## src/rtl/adc_pipe_stage_gen_pkg.sv

```systemverilog
// adc_pipe_stage_gen_pkg
//   Shared definitions for the pipelined-ADC stage-decision generator:
//   - adc_state_e : sequencer FSM state encoding
//   - PIN_*       : one-hot pin patterns for a stage decision value
//   - decomp_t    : one code split into stage-1, stage-2 and last-stage parts
//   - pin_onehot(): decision value -> pin pattern
//   - decompose() : code -> (b1, b2, d3), canonical or redundant
package adc_pipe_stage_gen_pkg;

  typedef enum logic [1:0] {
    ST_IDLE  = 2'd0,
    ST_RUN   = 2'd1,
    ST_DRAIN = 2'd2,
    ST_DONE  = 2'd3
  } adc_state_e;

  // Pin order is not value order: the middle pin carries value 0.
  localparam logic [2:0] PIN_IDLE = 3'b000;
  localparam logic [2:0] PIN_V0   = 3'b010;
  localparam logic [2:0] PIN_V1   = 3'b001;
  localparam logic [2:0] PIN_V2   = 3'b100;

  localparam logic [2:0] MAX_CODE = 3'd7;

  typedef struct packed {
    logic [1:0] b1;  // stage-1 decision, 0..2, weight 2
    logic [1:0] b2;  // stage-2 decision, 0..2, weight 1
    logic       d3;  // last-stage bit, weight 1
  } decomp_t;

  function automatic logic [2:0] pin_onehot(input logic [1:0] v);
    logic [2:0] pins;
    case (v)
      2'd0:    pins = PIN_V0;
      2'd1:    pins = PIN_V1;
      2'd2:    pins = PIN_V2;
      default: pins = PIN_IDLE;
    endcase
    return pins;
  endfunction

  // C = 2*b1 + b2 + d3. Canonical form takes the largest b1 that fits.
  // The redundant form moves one unit of stage-1 weight down into the
  // residue whenever the residue would otherwise be 0 or 1, so the later
  // stages carry more of the code.
  function automatic decomp_t decompose(input logic [2:0] code,
                                        input logic       redun);
    decomp_t    res;
    logic [1:0] b1;
    logic [1:0] r;
    if (code >= 3'd4)      b1 = 2'd2;
    else if (code >= 3'd2) b1 = 2'd1;
    else                   b1 = 2'd0;
    // Residue never exceeds 3, so two bits hold it.
    r = 2'(code - {b1, 1'b0});
    if (redun && (b1 != 2'd0) && (r <= 2'd1)) begin
      b1 = b1 - 2'd1;
      r  = r + 2'd2;
    end
    res.b1 = b1;
    res.d3 = r[0];
    res.b2 = {r[1], 1'b0};  // r - d3 is 0 or 2
    return res;
  endfunction

endpackage

```

## src/rtl/adc_pipe_skew_line.sv

```systemverilog
// adc_pipe_skew_line
//   Fixed-depth register delay line. dout is din delayed by DEPTH clocks.
//   All stages clear to zero on reset, so a zero-valued input doubles as
//   the idle/invalid token travelling through the line.
// Ports:
//   clock_i  : clock, rising edge
//   reset_i  : asynchronous active-low reset
//   din_i    : WIDTH-bit input
//   dout_o   : WIDTH-bit output, DEPTH cycles late
module adc_pipe_skew_line #(
  parameter int WIDTH = 1,
  parameter int DEPTH = 1
) (
  input  logic             clock_i,
  input  logic             reset_i,
  input  logic [WIDTH-1:0] din_i,
  output logic [WIDTH-1:0] dout_o
);

  logic [WIDTH-1:0] stage_q [DEPTH];
  logic [WIDTH-1:0] stage_d [DEPTH];

  always_comb begin
    stage_d[0] = din_i;
    for (int i = 1; i < DEPTH; i++) begin
      stage_d[i] = stage_q[i-1];
    end
  end

  always_ff @(posedge clock_i or negedge reset_i) begin
    if (!reset_i) begin
      for (int i = 0; i < DEPTH; i++) begin
        stage_q[i] <= '0;
      end
    end else begin
      for (int i = 0; i < DEPTH; i++) begin
        stage_q[i] <= stage_d[i];
      end
    end
  end

  assign dout_o = stage_q[DEPTH-1];

endmodule

```

## src/rtl/adc_pipe_stage_gen.sv

```systemverilog
// adc_pipe_stage_gen
//   Generates the skewed per-stage decisions a 3-stage pipelined ADC would
//   produce for a sequence of target codes, together with a delayed copy of
//   the target code for comparison downstream.
// Ports:
//   clock_i      : clock, rising edge
//   reset_i      : asynchronous active-low reset
//   start_i      : begin a sequence (accepted only in IDLE)
//   stop_i       : abort a running sequence (effective only in RUN)
//   mode_i       : 0 = single code_i, 1 = ramp 0..7 (sampled with start_i)
//   redun_i      : 1 = redundant decomposition (sampled with start_i)
//   code_i       : target code in single mode (sampled with start_i)
//   d1_o         : stage-1 one-hot decision, slot t
//   d2_o         : stage-2 one-hot decision, slot t+1
//   d3_o         : last-stage bit, slot t+2
//   busy_o       : sequence in progress (RUN, DRAIN, DONE)
//   done_o       : one-cycle pulse at sequence end
//   expected_o   : target code, slot t+2+EXP_LAT
//   exp_valid_o  : qualifies expected_o
//   dbg_state_o  : current FSM state
//
// Output qualification: there is no backpressure. exp_valid_o is a pure
// valid strobe; expected_o is meaningful only in cycles where it is high and
// each high cycle corresponds to exactly one cycle in which a code was
// presented on d1_o. d1_o/d2_o use all-zero as their "no data" value.
module adc_pipe_stage_gen
  import adc_pipe_stage_gen_pkg::*;
#(
  parameter int HOLD    = 1,
  parameter int EXP_LAT = 2
) (
  input  logic       clock_i,
  input  logic       reset_i,
  input  logic       start_i,
  input  logic       stop_i,
  input  logic       mode_i,
  input  logic       redun_i,
  input  logic [2:0] code_i,
  output logic [2:0] d1_o,
  output logic [2:0] d2_o,
  output logic       d3_o,
  output logic       busy_o,
  output logic       done_o,
  output logic [2:0] expected_o,
  output logic       exp_valid_o,
  output logic [1:0] dbg_state_o
);

  localparam int HOLD_W    = (HOLD > 1) ? $clog2(HOLD) : 1;
  localparam int DRAIN_CYC = 2 + EXP_LAT;
  localparam int DRN_W     = $clog2(DRAIN_CYC);
  localparam logic [HOLD_W-1:0] HOLD_LAST  = HOLD_W'(HOLD - 1);
  localparam logic [DRN_W-1:0]  DRAIN_LAST = DRN_W'(DRAIN_CYC - 1);

  adc_state_e        state_q, state_d;
  logic [2:0]        code_q,  code_d;
  logic              mode_q,  mode_d;
  logic              redun_q, redun_d;
  logic [HOLD_W-1:0] hold_q,  hold_d;
  logic [DRN_W-1:0]  drain_q, drain_d;

  // ---------------------------------------------------------------------
  // Sequencer
  // ---------------------------------------------------------------------
  always_ff @(posedge clock_i or negedge reset_i) begin
    if (!reset_i) begin
      state_q <= ST_IDLE;
      code_q  <= 3'd0;
      mode_q  <= 1'b0;
      redun_q <= 1'b0;
      hold_q  <= '0;
      drain_q <= '0;
    end else begin
      state_q <= state_d;
      code_q  <= code_d;
      mode_q  <= mode_d;
      redun_q <= redun_d;
      hold_q  <= hold_d;
      drain_q <= drain_d;
    end
  end

  always_comb begin
    state_d = state_q;
    code_d  = code_q;
    mode_d  = mode_q;
    redun_d = redun_q;
    hold_d  = hold_q;
    drain_d = drain_q;
    case (state_q)
      ST_IDLE: begin
        if (start_i) begin
          state_d = ST_RUN;
          mode_d  = mode_i;
          redun_d = redun_i;
          code_d  = mode_i ? 3'd0 : code_i;
          hold_d  = '0;
        end
      end
      ST_RUN: begin
        // The code presented in the stop cycle is already on d1_o, so it
        // still completes; stop only prevents any further codes.
        if (stop_i) begin
          state_d = ST_DRAIN;
          drain_d = '0;
        end else if (hold_q == HOLD_LAST) begin
          if (!mode_q || (code_q == MAX_CODE)) begin
            state_d = ST_DRAIN;
            drain_d = '0;
          end else begin
            code_d = code_q + 3'd1;
            hold_d = '0;
          end
        end else begin
          hold_d = hold_q + 1'b1;
        end
      end
      ST_DRAIN: begin
        // Long enough for the last presented slot to leave expected_o.
        if (drain_q == DRAIN_LAST) begin
          state_d = ST_DONE;
        end else begin
          drain_d = drain_q + 1'b1;
        end
      end
      ST_DONE: begin
        state_d = ST_IDLE;
      end
      default: begin
        state_d = ST_IDLE;
      end
    endcase
  end

  // ---------------------------------------------------------------------
  // Slot datapath: decide at slot t, then skew later stages
  // ---------------------------------------------------------------------
  logic       slot_vld;
  decomp_t    dec;
  logic [2:0] d2_in;
  logic       d3_in;
  logic [3:0] exp_in;
  logic [3:0] exp_out;

  assign slot_vld = (state_q == ST_RUN);
  assign dec      = decompose(code_q, redun_q);

  assign d1_o   = slot_vld ? pin_onehot(dec.b1) : PIN_IDLE;
  assign d2_in  = slot_vld ? pin_onehot(dec.b2) : PIN_IDLE;
  assign d3_in  = slot_vld & dec.d3;
  assign exp_in = {slot_vld, (slot_vld ? code_q : 3'd0)};

  adc_pipe_skew_line #(.WIDTH(3), .DEPTH(1)) u_d2_line (
    .clock_i (clock_i),
    .reset_i (reset_i),
    .din_i   (d2_in),
    .dout_o  (d2_o)
  );

  adc_pipe_skew_line #(.WIDTH(1), .DEPTH(2)) u_d3_line (
    .clock_i (clock_i),
    .reset_i (reset_i),
    .din_i   (d3_in),
    .dout_o  (d3_o)
  );

  adc_pipe_skew_line #(.WIDTH(4), .DEPTH(2 + EXP_LAT)) u_exp_line (
    .clock_i (clock_i),
    .reset_i (reset_i),
    .din_i   (exp_in),
    .dout_o  (exp_out)
  );

  assign exp_valid_o = exp_out[3];
  assign expected_o  = exp_out[2:0];

  assign busy_o      = (state_q != ST_IDLE);
  assign done_o      = (state_q == ST_DONE);
  assign dbg_state_o = state_q;

endmodule

```

## config.mk

```make
export PLATFORM = asap7
export DESIGN_NAME = adc_pipe_stage_gen
export DESIGN_NICKNAME = d
export VERILOG_FILES = /design/src/rtl/adc_pipe_stage_gen_pkg.sv /design/src/rtl/adc_pipe_skew_line.sv /design/src/rtl/adc_pipe_stage_gen.sv
export SDC_FILE = /design/constraint.sdc
export NUM_CORES = 1
export LEC_CHECK = 0
export BUFFER_PORTS_ARGS = -buffer_cell BUFx4_ASAP7_75t_R
export CORE_MARGIN = 1
export CORE_UTILIZATION = 50
export CORNER = BC
export DETAILED_ROUTE_END_ITERATION = 12
export GPL_TIMING_DRIVEN = 1
export MAX_ROUTING_LAYER = M5
export PLACE_DENSITY = 0.76
export SYNTH_ARGS = -nofsm -noshare
export SYNTH_HDL_FRONTEND = slang
export SYNTH_HIERARCHICAL = 1
export SYNTH_MINIMUM_KEEP_SIZE = 0
export SYNTH_SLANG_ARGS = --single-unit
```

## constraint.sdc

```tcl
# times in ps, capacitances in fF
create_clock -name clock_i -period 182 [get_ports clock_i]
set_clock_uncertainty 15 [all_clocks]
set_input_delay 18.2 -clock clock_i [delete_from_list [all_inputs] [get_ports clock_i]]
set_output_delay 18.2 -clock clock_i [all_outputs]
set_load 2 [all_outputs]
```

# ---- Yosys cells after proc, flatten, opt, wreduce, memory -nomap -nowiden
# Index checks and enable logic that the tools add are counted.
dict set report totals {
  ff_bits 31
  word_cells 84
}
dict set report classes {
  addsub 6
  magnitude_cmp 3
  eq_ne 15
  muxes 30
  n_bitwise 1
  reduce_logical 16
}
# op count
set ops {}
lappend ops {{$mux 2} 12}
lappend ops {{$mux 3} 8}
lappend ops {{$ne 2x2->1 const B} 6}
lappend ops {{$pmux 3 s2} 2}
lappend ops {{$pmux 3 s3} 1}
lappend ops {{$eq 2x2->1 const B} 4}
lappend ops {{$pmux 2 s4} 1}
lappend ops {{$reduce_and 4->1} 2}
lappend ops {{$reduce_bool 2->1} 4}
lappend ops {{$logic_not 2->1} 3}
lappend ops {{$reduce_and 5->1} 1}
lappend ops {{$eq 2x1->1 const B} 2}
lappend ops {{$mux 1} 4}
lappend ops {{$pmux 2 s2} 1}
lappend ops {{$add 3x1->3 const B} 1}
lappend ops {{$eq 3x3->1 const B} 1}
lappend ops {{$ge 3x2->1 const B} 1}
lappend ops {{$ge 3x3->1 const B} 1}
lappend ops {{$ne 3x2->1 const B} 1}
lappend ops {{$ne 3x3->1 const B} 1}
lappend ops {{$reduce_and 3->1} 1}
lappend ops {{$add 2x1->2 const B} 1}
lappend ops {{$add 2x2->2 const B} 1}
lappend ops {{$le 2x1->1 const B} 1}
lappend ops {{other kinds (9)} 10}

# ---- Depth between registers and ports, before layout
# Gate-level depths: netlist of the first run.
dict set report logic_depth {
  depth_word 10
  depth_mapped 6
  depth_no_buf 4
}

# ---- Hierarchy
# Netlist of the first run, hierarchy kept.
# mod instances cells_each area_per_inst_um2
set by_module_without_submodules {}
lappend by_module_without_submodules {adc_pipe_stage_gen 1 70 9.375}
lappend by_module_without_submodules {{adc_pipe_skew_line at u_exp_line} 1 33 7.275}
lappend by_module_without_submodules {{adc_pipe_skew_line at u_d2_line} 1 7 1.400}
lappend by_module_without_submodules {{adc_pipe_skew_line at u_d3_line} 1 5 0.948}

# ---- Least setup slack after synthesis of the first run
# Ideal clock, no wire load.
dict set report synth_path {
  kind {register -> register}
  startpoint {reg code_q[0]}
  endpoint {reg code_q[2]}
  setup_time_ps 14.7
  arrival_time_ps 153.5
  t_required_ps 152.3
  slack_ps -1.1
  stages_incl_launch_ff 6
  synth_period_minus_slack_ps 183.1
  cell_sequence {DFFASRHQNx1 NOR3x2 OR5x1 BUFx3 NAND2x1 OA21x2}
}
dict set report synth_via {
  elab_chain_len 5
  word_cells_on_any_way 9
  classes_between {1 x add/sub; 2 x eq/ne; 4 x mux; 2 x reduce/logical}
}
# item line_no
set synth_rtl {}
lappend synth_rtl {{from (decl)} adc_pipe_stage_gen.sv:56} ;# logic [2:0] code_q, code_d;
lappend synth_rtl {{from (signal assigned)} adc_pipe_stage_gen.sv:75} ;# code_q <= code_d;
lappend synth_rtl {{$add 3x1->3} adc_pipe_stage_gen.sv:111} ;# code_d = code_q + 3'd1;
lappend synth_rtl {{$mux 3} adc_pipe_stage_gen.sv:107} ;# if (!mode_q || (code_q == MAX_CODE)) begin
lappend synth_rtl {{$mux 3} adc_pipe_stage_gen.sv:106} ;# end else if (hold_q == HOLD_LAST) begin
lappend synth_rtl {{$mux 3} adc_pipe_stage_gen.sv:103} ;# if (stop_i) begin
lappend synth_rtl {{$pmux 3 s2} adc_pipe_stage_gen.sv:90} ;# case (state_q)
# Parallel ways exist; a longest one is shown, timed or not. The select of a mux whose other input is x is not followed.
# A chain may end at the register's enable or synchronous reset.

# ---- Worst setup path after layout of the first run
dict set report layout_path {
  startpoint {reg state_q[1], in the netlist dbg_state_o[1]}
  endpoint {out d1_o[1]}
}
dict set report layout_via {
  elab_chain_len 2
}
# item line_no
set layout_rtl {}
lappend layout_rtl {{from (decl)} adc_pipe_stage_gen.sv:55} ;# adc_state_e state_q, state_d;
lappend layout_rtl {{from (signal assigned)} adc_pipe_stage_gen.sv:74} ;# state_q <= state_d;
lappend layout_rtl {{$eq 2x1->1} adc_pipe_stage_gen.sv:145} ;# assign slot_vld = (state_q == ST_RUN);
lappend layout_rtl {{via exp_in[3]} adc_pipe_stage_gen.sv:142} ;# logic [3:0] exp_in;
lappend layout_rtl {{$mux 3} adc_pipe_stage_gen.sv:148} ;# assign d1_o = slot_vld ? pin_onehot(dec.b1) : PIN_IDLE;
lappend layout_rtl {{to (decl)} adc_pipe_stage_gen.sv:39} ;# output logic [2:0] d1_o,
# The timed path passes the listed nets, and every way through them passes these cells.

==> results of run 1 <==
[timing repair]
| item | CTS | global route |
|---|---|---|
| gates resized for setup | 11 | 13 |
| hold endpoints to repair | 33 | 0 |
| setup buffers | 14 | 3 |
| pin swaps | 4 | 7 |
| endpoints found under the setup margin | 7 | 11 |
| hold buffers | 7 | 0 |
| cloned | 0 | 0 |
[through the flow]
| stage | area (sq um) | util |
|---|---|---|
| after floorplan | 20.1 | - |
| after global placement | 24.2 | 0.667 |
| after detailed placement | 24.2 | 0.667 |
| after CTS | 27.0 | 0.746 |
| after global routing | 27.9 | 0.771 |
| final | 27.9 | 0.771 |
[worst max-delay path, delay by kind of cell (launching register included)]
kind | cells | cell delay, ps
AOI/OAI and AO/OA | 1 | 27
buffers and inverters | 2 | 31
and+or+nand+nor | 1 | 15
DFF | 1 | 48
[logic make-up after synthesis]
kind of cell	after synthesis	share of synthesized area
buffers and inverters	35	0.127
DFF	30	0.599
AOI/OAI and AO/OA	23	0.137
and+or+nand+nor	20	0.110
other	5	0.0115
xor gates and xnor gates	1	0.00844
adders and majority gates	1	0.00691
[report_power, final]
group | switching (W) | leakage, nW | internal, W | total, W
sequential | 0.0000786 | 3.25 | 0.000343 | 0.000422
combinational | 0.000285 | 9.92 | 0.000400 | 0.000685
clock | 0.0000812 | 0.641 | 0.000105 | 0.000186
[cell usage in the layout (no fill, tap or decap), types with 2 or more instances in the layout]
master,n
DFFASRHQNx1,30
TIEHIx1,30
INVx3,21
BUFx3,20
BUFx4,18
BUFx2,13
BUFx6f,10
OA21x2,9
INVx1,7
AND3x1,6
OA211x2,4
AO21x1,4
INVx2,3
AO221x1,3
NAND2x1,2
AND4x1,2
[metal layers]
metal	GRT usage	up-vias
M6	-	0
M3	0.143	71
M5	0.0221	0
M4	0.0303	11
M2	0.126	691
M1	-	494
M7	-	-
[worst paths after layout]
check | startpoint | endpoint | cells after the start
setup / recovery | dbg_state_o[1] | d1_o[1] | 4
hold / removal | reset_i | dbg_state_o[1] | 3
setup reg to reg | dbg_state_o[1] | code_q[2] | 7
hold reg to reg | u_exp_line/stage_d[6] | u_exp_line/stage_d[2] | 1
max in group asynchronous | reset_i | mode_q | 3
min in group clock_i | stop_i | dbg_state_o[0] | 4
[final cells by class]
cell class	count	share of cell area
clock buffer	8	0.0303
inverter	31	0.0720
multi-input combinational	45	0.188
sequential	30	0.407
tap	44	0.0459
tie	31	0.0485
timing repair buffer	56	0.208
[state kept, by name, summed over array words and instances, names as in the netlist]
signal / cells
u_d2_line/dout_o: 3
drain_q: 2
mode_q: 1
u_d3_line/dout_o: 1
u_d3_line/stage_d: 1
code_q: 3
dbg_state_o: 2
redun_q: 1
u_exp_line/dout_o: 4
u_exp_line/stage_d: 12
==> impl_metrics.toml, run 1 <==
[critical_path]
crit_type = "reg -> out"
worstSetupEndpointType = "primary output"
reg2reg_slack_ps = -5
startpoint_type = "register"
worstPathRequired_ps = 149
crit_chain = "BUFx6f, AND2x4, OA211x2, BUFx6f"
critical-path-max-stage-delay_ps = 48
cpMaxStageDelayCell = "DFFASRHQNx1"
crit_path_max_fanout = 4
crit_arrival_ps = 157
crit_top_cell = "BUFx6f"

[status]
violations = "setup timing"
status = "finished, violations left"

[finish]
multi_input_area_sq_um = 5.26
regArea_sq_um = 11.4
n_antenna_cell = 0
layout.nets = 209
area_delta_synth_final_pct = 47.1
nFillCells = 181
final_cells = 245
layout-drive-gt1-share = 0.547

[sta]
fin_setup_tns_ps = -46.3
min_period_over_period = 1.05
worst_slack_ps = -8.69
slew_violations = 0
fmax_mhz = 5240
setup_violations = 9
finalHoldViolCount = 0
worstMarginPinSlew_ps = 95.8
period_minus_slack_ps = 191
timing.hold.ws_ps = 7.60
rsz0062_at_grt = "yes"
max_slew_margin = 0.701

[yosys]
yosys_warnings = 35
syn_area_sq_um = 19.0
syn-instance-count = 115
yosysTopAreaCell = "DFFASRHQNx1"
synth.most_common_cell = "DFFASRHQNx1"
syn_avg_cell_area_sq_um = 0.165
ys_seq_elements = 30
seq_area_frac_synth = 0.599
ys_top_cells_by_area = "DFFASRHQNx1 60%, INVx3 8.1%, OA21x2 4.8%, AND3x1 2.8%, OA211x2 2.5%"
synthDistinctLibCells = 29
synthFlopType = "DFFASRHQNx1"
yosysTopAreaCellShare = 0.599
synthArstFlopShare = 1.00
synthTopCellsByCount = "30 x DFFASRHQNx1, 21 x INVx3, 9 x OA21x2"

[clock_tree]
root_buffer = "BUFx2"
cts-htree-levels = 2
ctsLongestPathBuffers = 2
numCtsBuffers = 5
cts_tree = "done"
clk_latency_ps = 36
clk_pin_slew_ps = 20
cts_num_sinks = 30

[drt]
drt_wl_total_um = 328
m3_length_um = 175
viasPerCell = 5.17
vias = 1267
antenna_left = 0
wl_m2_um = 122
drc = 0
drt_iter0_markers = 36
drtPass1Iterations = 2
dr_wl_m4_um = 22
wire_per_inst_um = 1.34
top_layer_used = "M5"

[global_route]
grt_usage = 0.0859
grt_pass1_wl_um = 549
grt_pass1_vias = 1271
gr-total-overflow = 0
grt_max_degree = 31

[place]
port_buffers = 23
dp_hpwl_um = 229
place_ws_ps = -2.06
placedCellCount = 213
place_congestion = 0.553

[pwr]
finalPower_w = 0.00129
p_per_area_nw_per_um2 = 46300
vdd_drop_max_mv = 12.5
p_leak_nw = 13.8

[floorplanning]
die_height_um = 8.16
die_x_um = 8.16
initial_utilization = 0.524
dieArea_sq_um = 66.7
num_rows = 22
boundaryPins = 24
coreArea_sq_um = 36.2

[job]
drv_cap = 0

[hold_path]
hold_path_class = "in -> async"
(Power assumes the default switching activity.)
==> run 2, diff against run 1 <==
Clock period 182 ps to 160 ps, I/O delays scaled along.
==> run 2 against run 1 <==
The flow still finishes with violations (setup timing); first-iteration DRC count shrank 69%; flip-flop and latch count is the same; final cell count grew 2.0%; power grew 16%; non-clock buffer count grew 5; critical path depth is the same; sequential power grew 13%; largest cell class unchanged; highest routed layer unchanged.
==> impl_metrics.toml, run 2 (synthesis gave the netlist of run 1 again) <==
[clock_tree]
ctsLongestPathBuffers = 2
numCtsBuffers = 5
cts_tree = "done"
root_buffer = "BUFx2"
cts-htree-levels = 2
clk_pin_slew_ps = 20
clk_latency_ps = 36
cts_num_sinks = 30

[status]
status = "finished, violations left"
violations = "setup timing"

[drt]
drt_iter0_markers = 11
drt_wl_total_um = 348
viasPerCell = 5.25
wire_per_inst_um = 1.39
dr_wl_m4_um = 25
antenna_left = 0
vias = 1313
wl_m2_um = 125
drc = 0
m3_length_um = 190
drtPass1Iterations = 2

[floorplanning]
num_rows = 22
die_height_um = 8.16
boundaryPins = 24
dieArea_sq_um = 66.7
die_x_um = 8.16
initial_utilization = 0.524
coreArea_sq_um = 36.2

[global_route]
gr-total-overflow = 0
grt_max_degree = 31
grt_pass1_wl_um = 587
grt_usage = 0.0924
grt_pass1_vias = 1313

[place]
place_congestion = 0.561
placedCellCount = 222
port_buffers = 23
dp_hpwl_um = 233

[sta]
setup_violations = 15
period_minus_slack_ps = 190
max_slew_margin = 0.689
fin_setup_tns_ps = -284
min_period_over_period = 1.19
fmax_mhz = 5270
worst_slack_ps = -29.8
slew_violations = 0
rsz0062_at_grt = "yes"
finalHoldViolCount = 0
worstMarginPinSlew_ps = 99.4

[finish]
area_delta_synth_final_pct = 49.0
layout.nets = 214
layout-drive-gt1-share = 0.563
final_cell_mix = "30 x DFFASRHQNx1, 30 x TIEHIx1, 26 x BUFx3"
largest_register_ffs = 12
final_cells = 250
n_antenna_cell = 0

[critical_path]
worstPathRequired_ps = 129
crit_path_max_fanout = 5
startpoint_type = "register"
crit_type = "reg -> out"
crit_arrival_ps = 159
worstSetupEndpointType = "primary output"

[hold_path]
hold_path_class = "in -> async"

[pwr]
p_leak_nw = 14.1
vdd_drop_max_mv = 12.3
p_per_area_nw_per_um2 = 53100

[job]
drv_cap = 0
## run 2: cell count changes in the layout (fill, tap and decap cells not counted), sizes merged
cell	previous run	this run
BUF	64	69
## run 2: routing by layer
metal  GRT usage  part of all wire  up-vias
M2         0.140              0.36      736
M3         0.152              0.55       62
M5        0.0247             0.020        0
M6             -                 0        0
M4        0.0285             0.072       11
M1             -                 -      504
M7             -                 0        -
## run 2: power breakdown
| part | switching [W] | total, W | internal (W) | leakage (nW) |
|---|---|---|---|---|
| registers | 0.0000867 | 0.000477 | 0.000390 | 3.25 |
| clock network | 0.0000935 | 0.000213 | 0.000120 | 0.641 |
| logic | 0.000341 | 0.000814 | 0.000473 | 10.2 |
| total | 0.000521 | 0.00150 | 0.000983 | 14.1 |
## run 2: path summary, 6_finish.rpt
check	startpoint	end	slack, ps	depth (start not counted)
setup / recovery	dbg_state_o[1]	d1_o[1]	-30	4
setup reg to reg	dbg_state_o[1]	drain_q[0]	-22	5
min in group clock_i	redun_i	redun_q	4	4
hold reg to reg	u_exp_line/stage_d[0]	u_exp_line/dout_o[0]	18	1
max in group asynchronous	reset_i	u_exp_line/stage_d[6]	101	3
hold / removal	reset_i	dbg_state_o[0]	3	3
## run 2: final cells by class
class | count | area (sq um)
inverter | 31 | 2.08
fill | 180 | 7.95
clock buffer | 8 | 0.846
tap | 44 | 1.28
sequential | 30 | 11.4
multi-input combinational | 45 | 5.26
timing repair buffer | 61 | 6.09
tie | 31 | 1.36
## run 2: stage by stage
stage               hold WS, ps  instance area, sq um  utilization  setup WS (ps)  total power [W]
detailed placement         11.9                  25.2        0.694          -23.6          0.00114
finish                     2.98                  28.3        0.781          -29.8          0.00150
global route               2.82                  28.3        0.781          -34.5          0.00155
CTS                        3.19                  27.9        0.769          -30.2          0.00147
floorplan                 -15.9                  20.2            -          -19.6         0.000894
global placement           11.7                  25.2        0.694          -19.4          0.00112
## run 2: timing repair
action,4_1_cts,5_1_grt
gates cloned,0,0
pin swaps,10,2
setup endpoints to repair,15,16
hold buffers,6,0
endpoints found under the hold margin,33,0
setup buffers,11,3
resized for setup,19,4
## run 2: worst max-delay path, stage by stage (launching register included)
cell,delay [ps]
DFFASRHQNx1,49
BUFx6f,18
AND2x4,15
OA211x2,26
BUFx6f,13
